[config.mk]
export PLATFORM = asap7
export DESIGN_NAME = ram_arbiter_flat
export DESIGN_NICKNAME = d
export VERILOG_FILES = /design/src/rtl/ram_arbiter_if.sv /design/src/rtl/ram_arbiter.sv /design/src/flat_wrapper.sv
export SDC_FILE = /design/constraint.sdc
export NUM_CORES = 1
export LEC_CHECK = 0
export BUFFER_PORTS_ARGS = -buffer_cell BUFx4_ASAP7_75t_R
export CAP_MARGIN = 20
export CORE_MARGIN = 3
export CORE_UTILIZATION = 40
export CORNER = TC
export CTS_BUF_LIST = BUFx2_ASAP7_75t_R
export CTS_CLUSTER_DIAMETER = 40
export DETAILED_ROUTE_END_ITERATION = 8
export PLACE_DENSITY = 0.76
export SLEW_MARGIN = 30
export SYNTH_ARGS = -nofsm -noshare
export SYNTH_HDL_FRONTEND = slang
export SYNTH_SLANG_ARGS = --single-unit
[constraint.sdc]
# times in ps, capacitances in fF
create_clock -name clk -period 685 [get_ports clk]
set_input_delay 137 -clock clk [delete_from_list [all_inputs] [get_ports clk]]
set_output_delay 137 -clock clk [all_outputs]
set_load 1 [all_outputs]
[src/rtl/ram_arbiter_if.sv]
// Bus bundle between the two requesters, the arbiter and the single-port RAM.
// The slave modport is the arbiter's view; master is the requester/RAM side.
interface ram_arbiter_if #(
    parameter int unsigned AW = 8,
    parameter int unsigned DW = 16
);
    logic          req0;
    logic          req1;
    logic          we0;
    logic          we1;
    logic [AW-1:0] addr0;
    logic [AW-1:0] addr1;
    logic [DW-1:0] wdata0;
    logic [DW-1:0] wdata1;
    logic          gnt0;
    logic          gnt1;
    logic          rvalid0;
    logic          rvalid1;
    logic [DW-1:0] rdata0;
    logic [DW-1:0] rdata1;
    logic [AW-1:0] ram_addr;
    logic [DW-1:0] ram_din;
    logic          ram_write;
    logic [DW-1:0] ram_dout;

    modport slave (
        input  req0, req1, we0, we1, addr0, addr1, wdata0, wdata1, ram_dout,
        output gnt0, gnt1, rvalid0, rvalid1, rdata0, rdata1, ram_addr, ram_din, ram_write
    );

    modport master (
        output req0, req1, we0, we1, addr0, addr1, wdata0, wdata1, ram_dout,
        input  gnt0, gnt1, rvalid0, rvalid1, rdata0, rdata1, ram_addr, ram_din, ram_write
    );
endinterface

[src/rtl/ram_arbiter.sv]
// Shares one synchronous single-port RAM between a CPU port (0) and a debug/loader port (1).
// One access per grant; every output is registered.
module ram_arbiter #(
    parameter int unsigned AW        = 8,
    parameter int unsigned DW        = 16,
    parameter int unsigned PRIO_MODE = 0
) (
    input logic          clk,
    input logic          rst,
    ram_arbiter_if.slave bus
);

    typedef enum logic [1:0] {StIdle, StAccess, StResp} state_e;

    state_e state_q, state_d;

    logic          owner_q, owner_d;
    logic          last_grant_q, last_grant_d;
    logic          op_we_q, op_we_d;
    logic          gnt0_q, gnt0_d;
    logic          gnt1_q, gnt1_d;
    logic          rvalid0_q, rvalid0_d;
    logic          rvalid1_q, rvalid1_d;
    logic [DW-1:0] rdata0_q, rdata0_d;
    logic [DW-1:0] rdata1_q, rdata1_d;
    logic [AW-1:0] ram_addr_q, ram_addr_d;
    logic [DW-1:0] ram_din_q, ram_din_d;
    logic          ram_write_q, ram_write_d;

    logic          arb;
    logic          winner;
    logic          win_we;
    logic [AW-1:0] win_addr;
    logic [DW-1:0] win_wdata;

    // Arbitration is only legal in the two states that can launch an access.
    always_comb begin
        arb = ((state_q == StIdle) || (state_q == StResp)) && (bus.req0 || bus.req1);
        if (bus.req0 && bus.req1) begin
            winner = (PRIO_MODE != 0) ? 1'b0 : ~last_grant_q;
        end else begin
            winner = bus.req1;
        end
        win_we    = winner ? bus.we1    : bus.we0;
        win_addr  = winner ? bus.addr1  : bus.addr0;
        win_wdata = winner ? bus.wdata1 : bus.wdata0;
    end

    always_ff @(posedge clk or posedge rst) begin
        if (rst) begin
            state_q <= StIdle;
        end else begin
            state_q <= state_d;
        end
    end

    always_comb begin
        state_d = state_q;
        unique case (state_q)
            StIdle:   state_d = arb ? StAccess : StIdle;
            StAccess: state_d = StResp;
            StResp:   state_d = arb ? StAccess : StIdle;
            default:  state_d = StIdle;
        endcase
    end

    always_comb begin
        owner_d      = owner_q;
        last_grant_d = last_grant_q;
        op_we_d      = op_we_q;
        gnt0_d       = 1'b0;
        gnt1_d       = 1'b0;
        rvalid0_d    = 1'b0;
        rvalid1_d    = 1'b0;
        rdata0_d     = rdata0_q;
        rdata1_d     = rdata1_q;
        ram_addr_d   = ram_addr_q;
        ram_din_d    = ram_din_q;
        ram_write_d  = 1'b0;

        // Completion of the previous access; ram_dout holds its read result now.
        if (state_q == StResp) begin
            if (owner_q) begin
                rvalid1_d = 1'b1;
                if (!op_we_q) rdata1_d = bus.ram_dout;
            end else begin
                rvalid0_d = 1'b1;
                if (!op_we_q) rdata0_d = bus.ram_dout;
            end
        end

        if (arb) begin
            ram_addr_d   = win_addr;
            ram_din_d    = win_wdata;
            ram_write_d  = win_we;
            op_we_d      = win_we;
            owner_d      = winner;
            last_grant_d = winner;
            gnt0_d       = ~winner;
            gnt1_d       = winner;
        end
    end

    always_ff @(posedge clk or posedge rst) begin
        if (rst) begin
            owner_q      <= 1'b0;
            last_grant_q <= 1'b1;
            op_we_q      <= 1'b0;
            gnt0_q       <= 1'b0;
            gnt1_q       <= 1'b0;
            rvalid0_q    <= 1'b0;
            rvalid1_q    <= 1'b0;
            rdata0_q     <= '0;
            rdata1_q     <= '0;
            ram_addr_q   <= '0;
            ram_din_q    <= '0;
            ram_write_q  <= 1'b0;
        end else begin
            owner_q      <= owner_d;
            last_grant_q <= last_grant_d;
            op_we_q      <= op_we_d;
            gnt0_q       <= gnt0_d;
            gnt1_q       <= gnt1_d;
            rvalid0_q    <= rvalid0_d;
            rvalid1_q    <= rvalid1_d;
            rdata0_q     <= rdata0_d;
            rdata1_q     <= rdata1_d;
            ram_addr_q   <= ram_addr_d;
            ram_din_q    <= ram_din_d;
            ram_write_q  <= ram_write_d;
        end
    end

    assign bus.gnt0      = gnt0_q;
    assign bus.gnt1      = gnt1_q;
    assign bus.rvalid0   = rvalid0_q;
    assign bus.rvalid1   = rvalid1_q;
    assign bus.rdata0    = rdata0_q;
    assign bus.rdata1    = rdata1_q;
    assign bus.ram_addr  = ram_addr_q;
    assign bus.ram_din   = ram_din_q;
    assign bus.ram_write = ram_write_q;

    a_gnt_exclusive: assert property (@(posedge clk) disable iff (rst) !(gnt0_q && gnt1_q));
    a_rvalid_exclusive: assert property (@(posedge clk) disable iff (rst)
        !(rvalid0_q && rvalid1_q));
    a_write_in_access: assert property (@(posedge clk) disable iff (rst)
        ram_write_q |-> (state_q == StAccess));

endmodule
[src/flat_wrapper.sv]
// flat-port wrapper written by rule: the top's interface ports become plain ports
module ram_arbiter_flat 
#(
    parameter int unsigned AW        = 8,
    parameter int unsigned DW        = 16,
    parameter int unsigned PRIO_MODE = 0
)
  (clk, rst, bus_req0, bus_req1, bus_we0, bus_we1, bus_addr0, bus_addr1, bus_wdata0, bus_wdata1, bus_ram_dout, bus_gnt0, bus_gnt1, bus_rvalid0, bus_rvalid1, bus_rdata0, bus_rdata1, bus_ram_addr, bus_ram_din, bus_ram_write);
  ram_arbiter_if #(.AW(AW), .DW(DW)) bus_i ();
  input logic clk;
  input logic rst;
  input wire logic [$bits(bus_i.req0)-1:0] bus_req0;
  input wire logic [$bits(bus_i.req1)-1:0] bus_req1;
  input wire logic [$bits(bus_i.we0)-1:0] bus_we0;
  input wire logic [$bits(bus_i.we1)-1:0] bus_we1;
  input wire logic [$bits(bus_i.addr0)-1:0] bus_addr0;
  input wire logic [$bits(bus_i.addr1)-1:0] bus_addr1;
  input wire logic [$bits(bus_i.wdata0)-1:0] bus_wdata0;
  input wire logic [$bits(bus_i.wdata1)-1:0] bus_wdata1;
  input wire logic [$bits(bus_i.ram_dout)-1:0] bus_ram_dout;
  output wire logic [$bits(bus_i.gnt0)-1:0] bus_gnt0;
  output wire logic [$bits(bus_i.gnt1)-1:0] bus_gnt1;
  output wire logic [$bits(bus_i.rvalid0)-1:0] bus_rvalid0;
  output wire logic [$bits(bus_i.rvalid1)-1:0] bus_rvalid1;
  output wire logic [$bits(bus_i.rdata0)-1:0] bus_rdata0;
  output wire logic [$bits(bus_i.rdata1)-1:0] bus_rdata1;
  output wire logic [$bits(bus_i.ram_addr)-1:0] bus_ram_addr;
  output wire logic [$bits(bus_i.ram_din)-1:0] bus_ram_din;
  output wire logic [$bits(bus_i.ram_write)-1:0] bus_ram_write;
  assign bus_i.req0 = bus_req0;
  assign bus_i.req1 = bus_req1;
  assign bus_i.we0 = bus_we0;
  assign bus_i.we1 = bus_we1;
  assign bus_i.addr0 = bus_addr0;
  assign bus_i.addr1 = bus_addr1;
  assign bus_i.wdata0 = bus_wdata0;
  assign bus_i.wdata1 = bus_wdata1;
  assign bus_i.ram_dout = bus_ram_dout;
  assign bus_gnt0 = bus_i.gnt0;
  assign bus_gnt1 = bus_i.gnt1;
  assign bus_rvalid0 = bus_i.rvalid0;
  assign bus_rvalid1 = bus_i.rvalid1;
  assign bus_rdata0 = bus_i.rdata0;
  assign bus_rdata1 = bus_i.rdata1;
  assign bus_ram_addr = bus_i.ram_addr;
  assign bus_ram_din = bus_i.ram_din;
  assign bus_ram_write = bus_i.ram_write;
  ram_arbiter #(.AW(AW), .DW(DW), .PRIO_MODE(PRIO_MODE)) u_core (.clk(clk), .rst(rst), .bus(bus_i));
endmodule
==> metrics list, run 1 <==
- Number of storage elements in the synthesis netlist: 66
* # setup viols final: 0
- Sequential elements use between 50% and 60% of the synthesized area.
- Initial core utilization: a little over two fifths
* Gate family responsible for the most delay along the worst path: compound AO/OA/AOI/OAI gates
- In this run the cell area of the synthesized design comes to 43.17 sq um.
* Slack of the critical path: between 300 and 400 ps
- Die Outline Area: 268.6 sq um
* Ports: between 100 and 150
- Worst setup path category: in -> reg
* Reported leakage power: between 40 and 50 nW
- The longest clock path from root to sink contains 2 buffers.
* Critical path endpoint: u_core.bus.ram_addr[7]
- Internal power comes to a little over 300 uW.
- Cells with a size suffix above 1 make up ~48% of the layout.
- Status: finished clean
* Worst skew pair latency: approximately 63 ps
- The number of different library cells used by synthesis comes to 21.
* Deepest level of the CTS H-tree: 3
- Final GP Congestion: 0.5272
- The biggest area contributor in the post-synthesis netlist is DFFASRHQNx1.
- The final layout contains between 500 and 600 nets.
- Mean area per synthesized cell: 0.1593 sq um
- After detailed routing, the number of remaining DRC violations is 0.
- Along the worst path, the maximum fanout reaches 28.
- VDD IR-drop max: between 2 and 2.5 mV
* FF-to-FF End: u_core.bus.ram_addr[7]
- For the worst setup path, the data arrival time is just over 400 ps.
* Die Height: ~16 um
- Number of instances in the synthesized netlist: 271
- The startpoint identified for the worst register-to-register timing path is u_core.state_q[0].
- In the final timing run, aggregate negative setup slack is 0 ps.
- NetSw: roughly 140 uW
- The core region is 103.0 sq um.
* First-pass GRT wire length: 1762 um
- In this run switching power makes up around a third of total power.
* Total power consumption of the routed design: between 400 and 500 uW
* Initial DRC count: a little under 90
* Period utilization: approximately 52%
- The number of clock buffers added by TritonCTS is 9.
- Kind of launch point of the worst setup path: primary input
- Dividing the detail-routed wire length by the instance count gives about 2.2 um.
- At the placement stage, the worst setup path has a slack of 271.1 ps.
- Pin count of the biggest net entering global routing: 43
* Global router's overall resource usage: about 5.4%
* Buf+Inv Stages, Crit Path: 2
- Classification of the worst-slack hold path: reg -> reg
- Count of max-cap constraint violations: 0
* Overflow left after global routing: 0
- Synth top area cells: DFFASRHQNx1 (58%), OA21x2 (8.0%), NAND2x1 (6.7%)
- Routed Antenna Nets: 0
- Post-CTS setup repair buffer count: 0
- The worst path needs between 300 and 400 ps of the cycle, external delays included.
* Clock-pin transition on the worst setup and hold timing paths: 36 ps
- Cell chosen for the clock root: BUFx2
- For this run, the detailed router's first-pass iteration total came to 4.
- Summed over all layers, the routed wires come to ~1200 um.
- In this run the register-to-register setup slack is 342 ps.
- Ratio of total power to cell area: around 7400 mW/mm^2
- In this design, the stage delay of the slowest critical-path cell is ~91 ps.
- STA puts the critical path data required time at between 700 and 800 ps.
* Per-cell via count in the routed design: around 6.0
- Across all layers, the routed design uses ~3300 vias.
- Summed over all nets, the half-perimeter wirelength after detailed placement is ~980 um.
- Relative contribution of sequential cells to total power: 42.5%
- For the pin with the worst max-slew slack, the measured transition is between 200 and 250 ps.
- Standard-cell rows: 37
- Worst hold margin: around 68 ps
- The most critical setup path has its startpoint at bus_req1.
* Hold Vio Cnt, Final: 0
- Measured in cells, the most critical reg-to-reg path has a length of 4.
- After synthesis, the largest area contributor takes up 57.95% of total cell area.
* Port-buffer cells: 130
* Area growth from synthesis to layout: 41.44%
- Gates resized during post-CTS repair numbered 0.
* Maximum achievable frequency: 2825 MHz
- 0 antenna diodes ended up in the layout.
- Number of warnings reported in the yosys synthesis log: 1
* Crit path depth: 5
- Tightest slew margin relative to the limit: 37.30%
- Measured along the x axis, the die boundary spans between 15 and 20 um.
- The signal on the critical path passes through BUFx4 > OAI21x1 > INVx2 > AND2x4 > AO222x2.
- Clock sinks: 66
- Final setup skew: a little over 6 ps
- Via count of the first global-routing pass: roughly 3100
- Part of the total power dissipated in the clock network: 13.5%
- The final max-slew violation count is 0.
- Unrepaired setup endpoints after global routing: no
- Worst setup EP type: flop
- The slowest stage of the critical path is the OAI21x1 cell.
- Hold-fix buffer count after cts: 0
* Hold_sp: u_core.owner_q
* Clock tree from TritonCTS: done
* Comb power frac: 44.0%
## metal layers
metal | GRT usage [%] | routed length (um) | vias up
M2 | 8.917 | 345 | 1719
M5 | 4.880 | 179 | 0
M1 | - | - | 1192
M3 | 9.602 | 518 | 243
M4 | 3.355 | 160 | 104
M7 | 0 | 0 | -
M6 | 0 | 0 | 0
## cell type report
type                       count  area [sq um]
fill                         559         41.98
sequential                    66         25.02
multi-input combinational    123         13.41
timing repair buffer         131         13.36
inverter                      68         3.033
tie                           66         2.887
tap                           74         2.158
clock buffer                   9        0.6561
clock inverter                 7        0.5395
## flip-flops by register name (all words and copies together), names as in the netlist
name / flops
u_core.bus.ram_din: 16
u_core.last_grant_q: 1
u_core.op_we_q: 1
u_core.bus.rvalid1: 1
u_core.bus.gnt0: 1
u_core.bus.rdata1: 16
u_core.bus.ram_write: 1
u_core.bus.rvalid0: 1
u_core.bus.rdata0: 16
u_core.state_q: 2
u_core.bus.ram_addr: 8
u_core.bus.gnt1: 1
u_core.owner_q: 1
## metrics by stage
stage / instance area (sq um) / instances / util, %
final: 61.06 / 544 / 59.26
after global routing: 61.06 / 544 / 59.26
after CTS: 61.06 / 544 / 59.26
after detailed placement: 59.87 / 528 / 58.10
after global placement: 59.87 / 528 / 58.10
after floorplan: 46.01 / 336 / -
## kinds of logic (layout without fill, tap and decap cells)
kind of cell,after synthesis,count (layout),synth area share [%]
AO/OA/AOI/OAI,72,72,20.33
buffers and inverters,81,215,10.87
flip-flops,66,66,57.95
other,1,66,0.1013
AND/OR/NAND/NOR,51,51,10.74
## power by group through the flow
stage / sequential, mW / combinational [mW] / clock (mW)
6_report: 0.192 / 0.198 / 0.0607
5_1_grt: 0.194 / 0.210 / 0.0661
4_1_cts: 0.192 / 0.203 / 0.0619
3_5_place_dp: 0.195 / 0.203 / 0
3_3_place_gp: 0.195 / 0.201 / 0
2_1_floorplan: 0.192 / 0.113 / 0
## Yosys cell counts
cell type	count
BUFx6f	7
DFFASRHQNx1	66
AND2x4	2
AO21x1	10
TIEHIx1	1
NAND2x1	33
AOI21x1	1
OR4x2	2
AND3x1	3
BUFx2	3
OA22x2	8
OAI21x1	2
OA211x2	1
BUFx3	2
AND2x2	10
AO222x2	16
OR2x2	1
OA21x2	34
BUFx12f	1
INVx2	3
INVx1	65
## worst reg2reg max path: stages, from the launching register on
cell and delay, ps:
DFFASRHQNx1 95, OAI21x1 91, INVx2 63, AND2x4 43, AO222x2 35
## how the worst min path moves through the flow
stage                            to  slack, ps  cells past startpoint
2_1_floorplan    u_core.bus.rvalid0         65                      1
3_3_place_gp     u_core.bus.rvalid0         69                      1
3_5_place_dp   u_core.bus.rdata1[7]         70                      2
4_1_cts        u_core.bus.rdata1[7]         68                      2
5_1_grt        u_core.bus.rdata0[5]         69                      2
6_report         u_core.bus.rvalid0         68                      1
## layout by cell type (no fill, tap or decap), types with 4 or more instances in the layout
| cell | netlist | layout |
|---|---|---|
| AO222x2 | 16 | 16 |
| AO21x1 | 10 | 10 |
| TIEHIx1 | 1 | 66 |
| OA21x2 | 34 | 34 |
| INVx2 | 3 | 5 |
| OA22x2 | 8 | 8 |
| BUFx4 | 0 | 130 |
| INVx3 | 0 | 4 |
| NAND2x1 | 33 | 33 |
| BUFx2 | 3 | 9 |
| DFFASRHQNx1 | 66 | 66 |
| INVx1 | 65 | 64 |
| AND2x2 | 10 | 10 |
(Power assumes the default switching activity.)
==> run 2: changes to the inputs <==
--- a/config.mk
+++ b/config.mk
@@ -5,6 +5,7 @@
 export SDC_FILE = /design/constraint.sdc
 export NUM_CORES = 1
 export LEC_CHECK = 0
+export ABC_AREA = 1
 export BUFFER_PORTS_ARGS = -buffer_cell BUFx4_ASAP7_75t_R
 export CAP_MARGIN = 20
 export CORE_MARGIN = 3
==> constraint.sdc (replaced) <==
# times in ps, capacitances in fF
create_clock -name clk -period 300 [get_ports clk]
set_input_delay 60 -clock clk [delete_from_list [all_inputs] [get_ports clk]]
set_output_delay 60 -clock clk [all_outputs]
set_load 1 [all_outputs]
==> run 2 against run 1 <==
Clock-buffer cell count rose by 1. Worst hold slack got worse by 54 ps. Sequential share of layout area fell by 6.6 points. Clock power rose by 110%.
==> metrics list, run 2 <==
- The most common cell in the synthesized netlist is INVx1.
- For this design, the sink count on the clock tree is 66.
* Sum Neg Setup Slack: 0 ps
* Worst skew pair latency: between 60 and 70 ps
- Cells resized by post-CTS repair: 0
- The worst path in the final design needs a cycle of 257.4 ps, including I/O delays and setup.
* Diodes inserted: 0
- In this run the core area contains 42 standard-cell rows.
- Count of different cell masters after synthesis: 20
- Count of unresolved DRC violations after routing: 0
- Comb power frac: ~50%
- In this run the count of I/O pins placed on the die edge is between 100 and 150.
- Die Outline Area: 310.1 sq um
- The internal power of the cells totals 654.6 uW.
- The number of global-route vias before repair came to slightly below 4000.
- In the layout the commonest cells are BUFx4 (130), INVx1 (115), DFFASRHQNx1 (66), TIEHIx1 (66), NOR2x1 (53).
* Most common library cell in the layout ignoring fill and taps: BUFx4
* Hold-fix buffer count after cts: 0
* Status: finished clean
- Reported leakage power: ~48 nW
- Hold Vio Cnt, Final: 0
* Clock Tree Buf Depth: 2
- The worst setup path is launched from a flop.
* Worst setup path category: reg -> reg
- The min-delay analysis places its worst path in the category in -> async.
- Layout Cell Area excl Fill: approximately 73 sq um
* Required time reported for the critical path endpoint: about 350 ps
- Number of instances in the synthesized netlist: 417
- The first routing iteration left 102 violations.
- Number of warnings reported in the yosys synthesis log: 1
- Post-CTS timing repair inserted 0 buffers for setup.
- Period utilization: approximately 86%
- Of the total power, the share spent switching nets is a little under two fifths.
- The clock tree synthesis step divided the H-tree into 3 levels.
- In the synthesized netlist the dominant register cell turns out to be DFFASRHQNx1.
* Mean area per synthesized cell: roughly 0.13 sq um
- The final max-slew violation count came to 0.
* Cell chosen for the clock root: BUFx2
- Summed over all layers, the routed wires come to 1386 um.
- Setup slack on the worst reg-to-reg path comes out at approximately 43 ps.
- Global router's overall resource usage: under 10%
- The synthesized design devotes to its leading area cell type 46.40% of total area.
* Clock tree from TritonCTS: done
- Counting flops and latches in the post-synthesis netlist gives 66.
* Relative contribution of sequential cells to total power: 38.0%
- The final route contains about 4000 vias.
- Summed over all layers, the global routing overflow is 0.
* Critical Path Fanout Max: 16
- For the worst setup path, the data arrival time is 312 ps.
* Standard cell area after detailed placement: approximately 72 sq um
* Number of iterations in the first detailed-routing pass: 4
- Final GP Congestion: 0.5469
* Area growth from synthesis to layout: 35.07%
- Clock-pin transition on the worst setup and hold timing paths: roughly 35 ps
- Static timing analysis puts the maximum clock frequency at about 3900 MHz.
- Power spread over the standard cell area amounts to 14390 mW/mm^2.
* Least-Margin Pin Slew: about 180 ps
- The die is around 18 um wide.
- Buffers placed on the I/O ports in this run total 130.
- First-pass GRT wire length: roughly 2100 um
* Fraction of layout instances using a drive strength above 1: 27.99%
- Setup repair after global routing left no endpoint under its margin.
- Part of the total power dissipated in the clock network: about 12%
- For this run, the number of standard cells in the final layout without fillers is 702.
- Sorting the synthesized cells by area gives the leading types as DFFASRHQNx1 (46%), OAI21x1 (11%), AOI21x1 (10%).
- Area of the core: approximately 130 sq um
- VDD sags by at most 4.173 mV.
* Die Height: around 18 um
* Pin count of the biggest net entering global routing: 35
* R2R depth: 6
* # setup viols final: 0
- The initial utilization of the core area, before any placement, comes to approximately two fifths.
* Num CTS Buffers: 9
- Per-cell via count in the routed design: 5.695
- In this run the power spent charging and discharging nets is about 390 uW.
* Cell count after placement: roughly 690
- Wire length per cell: approximately 2.0 um
- Tightest slew margin relative to the limit: a little under half
- Commonest cells post-synth: INVx1 (116), DFFASRHQNx1 (66), NOR2x1 (53)
- Final setup skew: between 6 and 7 ps
- Syn Std Cell Area: around 54 sq um
- Sequential cells were found to cover 46.40% of the synthesized design area.
- Count of max-cap constraint violations: 0
- Post-DP HPWL: between 1000 and 1500 um
- Worst setup EP type: flop
- Filler instances: 739
- Counting flops with an async set or reset pin after synthesis yields a share of 100.0%.
- Routed Antenna Nets: 0
- Count of nets after finishing: ~680
- Summed over all instances, the cell type with the most area after synthesis is DFFASRHQNx1.
-- run 2: changes by cell type in the layout (fill, tap and decap cells not counted), sizes merged, moves of 34 or more --
cell / before / now
INV: 75 / 124
AOI21: 1 / 48
OA21: 34 / 0
NOR2: 0 / 54
OAI21: 2 / 52
-- run 2: final timing paths --
path | end | startpoint
max | u_core.bus.rdata1[9] | u_core.state_q[0]
min reg2reg | u_core.bus.rdata1[8] | u_core.bus.rdata1[8]
max in group asynchronous | u_core.bus.rdata1[4] | rst
min | u_core.bus.ram_din[9] | rst
max reg2reg | u_core.bus.rdata1[9] | u_core.state_q[0]
min in group clk | u_core.bus.ram_din[13] | bus_wdata0[13]
-- run 2: kinds of logic (layout without fill, tap and decap cells) --
kind of cell           Yosys count  after routing  share of synthesized area, %
AO/OA/AOI/OAI                  102            102                         21.96
buffers and inverters          141            277                         13.44
flip-flops                      66             66                         46.40
other                            1             66                       0.08112
AND/OR/NAND/NOR                107            107                         18.12
-- run 2: through the flow --
| step | util, % | setup WS (ps) | hold slack, ps | power [mW] |
|---|---|---|---|---|
| CTS | 55.57 | 44.32 | 13.36 | 1.063 |
| global route | 55.57 | 32.21 | 10.10 | 1.102 |
| global placement | 54.78 | 58.67 | 65.53 | 0.9335 |
| detailed placement | 54.78 | 54.53 | 65.76 | 0.9407 |
| floorplan | - | 59.91 | 66.44 | 0.7192 |
| finish | 55.57 | 42.57 | 14.41 | 1.048 |
-- run 2: cell type report --
class | instances | area (sq um) | area share [%]
timing repair buffer | 143 | 14.52 | 19.94
inverter | 119 | 5.307 | 7.287
clock inverter | 5 | 0.3062 | 0.4204
tie | 66 | 2.887 | 3.964
clock buffer | 10 | 0.7290 | 1.001
multi-input combinational | 209 | 21.61 | 29.67
sequential | 66 | 25.02 | 34.35
tap | 84 | 2.449 | 3.363
-- run 2: worst max-delay path, stage by stage (launching register included) --
cell	delay, ps
DFFASRHQNx1	85
INVx3	20
NOR2x2	15
NAND2x2	41
INVx4	16
NAND2x2	44
OAI21x1	19
-- run 2: layer usage --
metal  up-vias  share of wire [%]  wire (um)  track usage (%)
M7           -                  0          0                0
M6           0                  0          0                0
M5           2                8.9        124            3.195
M4          82                 20        280            5.320
M3         256                 39        546            9.185
M2        2084                 31        434            10.13
M1        1574                  -          -                -
-- run 2: power by group through the flow --
stage                     registers (mW)  clock network [mW]  logic [mW]
after floorplan                    0.403                   0       0.316
after global placement             0.407                   0       0.527
after detailed placement           0.407                   0       0.534
after CTS                          0.399               0.130       0.535
after global routing               0.403               0.138       0.561
final                              0.398               0.128       0.522
==> run 3: changes to the inputs <==
--- a/config.mk
+++ b/config.mk
@@ -7,14 +7,13 @@
 export LEC_CHECK = 0
 export ABC_AREA = 1
 export BUFFER_PORTS_ARGS = -buffer_cell BUFx4_ASAP7_75t_R
-export CAP_MARGIN = 20
 export CORE_MARGIN = 3
 export CORE_UTILIZATION = 40
 export CORNER = TC
 export CTS_BUF_LIST = BUFx2_ASAP7_75t_R
 export CTS_CLUSTER_DIAMETER = 40
 export DETAILED_ROUTE_END_ITERATION = 8
-export PLACE_DENSITY = 0.76
+export PLACE_DENSITY_LB_ADDON = 0.05
 export SLEW_MARGIN = 30
 export SYNTH_ARGS = -nofsm -noshare
 export SYNTH_HDL_FRONTEND = slang
==> run 3 against run 2 <==
Setup slack better by 18 ps. Clock power about the same. Fmax is 7.6% higher. Cell area rose by 0.16%. Largest cell class unchanged. Largest power group unchanged. Critical endpoint is now u_core.bus.rdata1[14]. Critical path depth is the same.
==> metrics list, run 3 (synthesis gave the netlist of run 2 again) <==
- Ratio of total power to cell area: between 10000 and 15000 mW/mm^2
- Counting the fill cells in the layout gives ~790.
- The clock tree synthesis step divided the H-tree into 3 levels.
* Final GP Congestion: about 0.53
- The flow ran to the end, and the final reports show no timing, DRC or antenna violations.
* Most common library cell in the layout ignoring fill and taps: BUFx4
- The critical path contains buffers and inverters numbering 2 combined.
- Between clock sinks in the finished design, the worst skew comes to about 5.1 ps.
* Required time reported for the critical path endpoint: about 340 ps
* Ports: approximately 130
* Port-buffer cells: between 100 and 150
- Setup violations remaining at the end of the flow were counted as 0.
- Kind of launch point of the worst setup path: flop
- Wire length per cell: 2.007 um
- After global routing the overflow that remains totals 0.
* Number of iterations in the first detailed-routing pass: 4
- The longest clock path from root to sink contains 2 buffers.
- Routed Antenna Nets: 0
* Clock-pin transition on the worst setup and hold timing paths: roughly 34 ps
- Cells resized by post-CTS repair: 0
* VDD IR-drop max: 3.598 mV
* Clock sinks: between 60 and 70
* Most Frequent Cell on Critical Path: OAI21x1
- The clock period could shrink to 239.1 ps.
- The final max-slew violation count is 0.
* Cell chosen for the clock root: BUFx2
- TritonCTS created 9 clock buffers.
* Least-Margin Pin Slew: around 180 ps
- The floorplan step set the die width to about 18 um.
* Area of combinational cells with multiple inputs: 21.61 sq um
* Critical Path Fanout Max: 12
- The area growth from synthesis to layout is 35.29%.
- Standard-cell rows: 42
* Tightest slew margin relative to the limit: 44.77%
* Sum Neg Setup Slack: 0 ps
- Seq. cell area: 25.02 sq um
- The first global-routing pass estimated 2162 um of wire.
- Unrepaired setup endpoints after global routing: no
- Based on the critical path, the design can be clocked at up to approximately 4200 MHz.
- Hold-fix buffer count after cts: 0
- The number of global-route vias before repair is just under 4000.
- Post-DP HPWL: around 1200 um
- For this run, the post-layout net count is 684.
- In this run the worst hold path is classified as in -> reg.
* Period utilization: between 70% and 80%
* Worst skew pair latency: 62 ps
* Per-cell via count in the routed design: between 5 and 6
- Worst setup EP type: flop
- In the routed design, unresolved DRC markers number 0.
- Entering global routing, the biggest net connects 36 pins.
* Reported leakage power: 48.35 nW
* Commonest cells after routing, fill and taps aside: BUFx4 (130), INVx1 (115), DFFASRHQNx1 (66), TIEHIx1 (66), NOR2x1 (53)
* Critical path, cell by cell: INVx3 > NOR2x2 > NAND2x2 > BUFx3 > OAI21x1 > OAI21x1
- Fraction of layout instances using a drive strength above 1: 28.11%
* Clock tree from TritonCTS: done
- Gate family responsible for the most delay along the worst path: flip-flops
- Global router's overall resource usage: between 5 and 6%
* Post-CTS setup repair buffer count: 0
* Initial DRC count: 78
* Routed Wire Length: about 1400 um
* Cell with the largest stage delay on the worst path: DFFASRHQNx1
- Die Height: 17.61 um
* Area of the core: roughly 130 sq um
* Total power consumption of the routed design: 1.050 mW
- Max-cap violations in this run came to 0.
* Hold Vio Cnt, Final: 0
- The die covers 310.1 sq um.
* CP peak stage delay: between 80 and 90 ps
- The initial utilization of the core area, before any placement, comes to about 41%.
* Worst Path Arrival: between 200 and 300 ps
- Worst setup path category: reg -> reg
- Total via count after detailed routing: between 3000 and 4000
- The number of antenna diodes in the final layout is 0.
run 3: layer usage:
layer	vias up	track usage [%]	wire length, um
M5	4	3.090	126
M6	0	0	0
M4	89	4.835	247
M1	1575	-	-
M2	2017	10.26	431
M3	228	10.14	605
M7	-	0	0
run 3: layout make-up:
type	count	share of cell area [%]
Sequential cell	66	34.30
Multi-Input combinational cell	209	29.62
Timing Repair Buffer	143	19.99
Inverter	119	7.276
Tie cell	66	3.958
Tap cell	84	3.358
Clock buffer	11	1.099
Clock inverter	5	0.3998
run 3: worst paths after layout:
| path | startpoint | to | slack, ps | cells past startpoint |
|---|---|---|---|---|
| min in group asynchronous | rst | u_core.bus.rdata0[6] | 19 | 2 |
| worst min-delay path | bus_ram_dout[13] | u_core.bus.rdata1[13] | 18 | 3 |
| worst max register to register | u_core.state_q[0] | u_core.bus.rdata1[14] | 61 | 6 |
| max in group asynchronous | rst | u_core.bus.rdata0[10] | 188 | 3 |
| worst max-delay path | u_core.state_q[0] | u_core.bus.rdata1[14] | 61 | 6 |
| worst min register to register | u_core.bus.rdata1[14] | u_core.bus.rdata1[14] | 63 | 3 |
run 3: worst min-delay path, stage by stage:
cell	delay, ps
BUFx4	22
INVx1	12
OAI21x1	9
run 3: power by group:
part	internal, mW	leakage (nW)	switching (mW)
sequential	0.368	11.7	0.0288
combinational	0.249	35.7	0.273
clock	0.0406	1.01	0.0907
run 3: metrics by stage:
step                      hold slack [ps]  area, sq um  utilization, %  instances  setup WS [ps]
final                               18.33        72.94           55.66        703          60.86
after global routing                11.36        72.94           55.66        703          52.02
after CTS                           14.83        72.94           55.66        703          60.08
after detailed placement            65.74        71.85           54.83        687          61.49
after global placement              65.39        71.85           54.83        687          65.75
after floorplan                     66.44        56.77               -        482          59.91
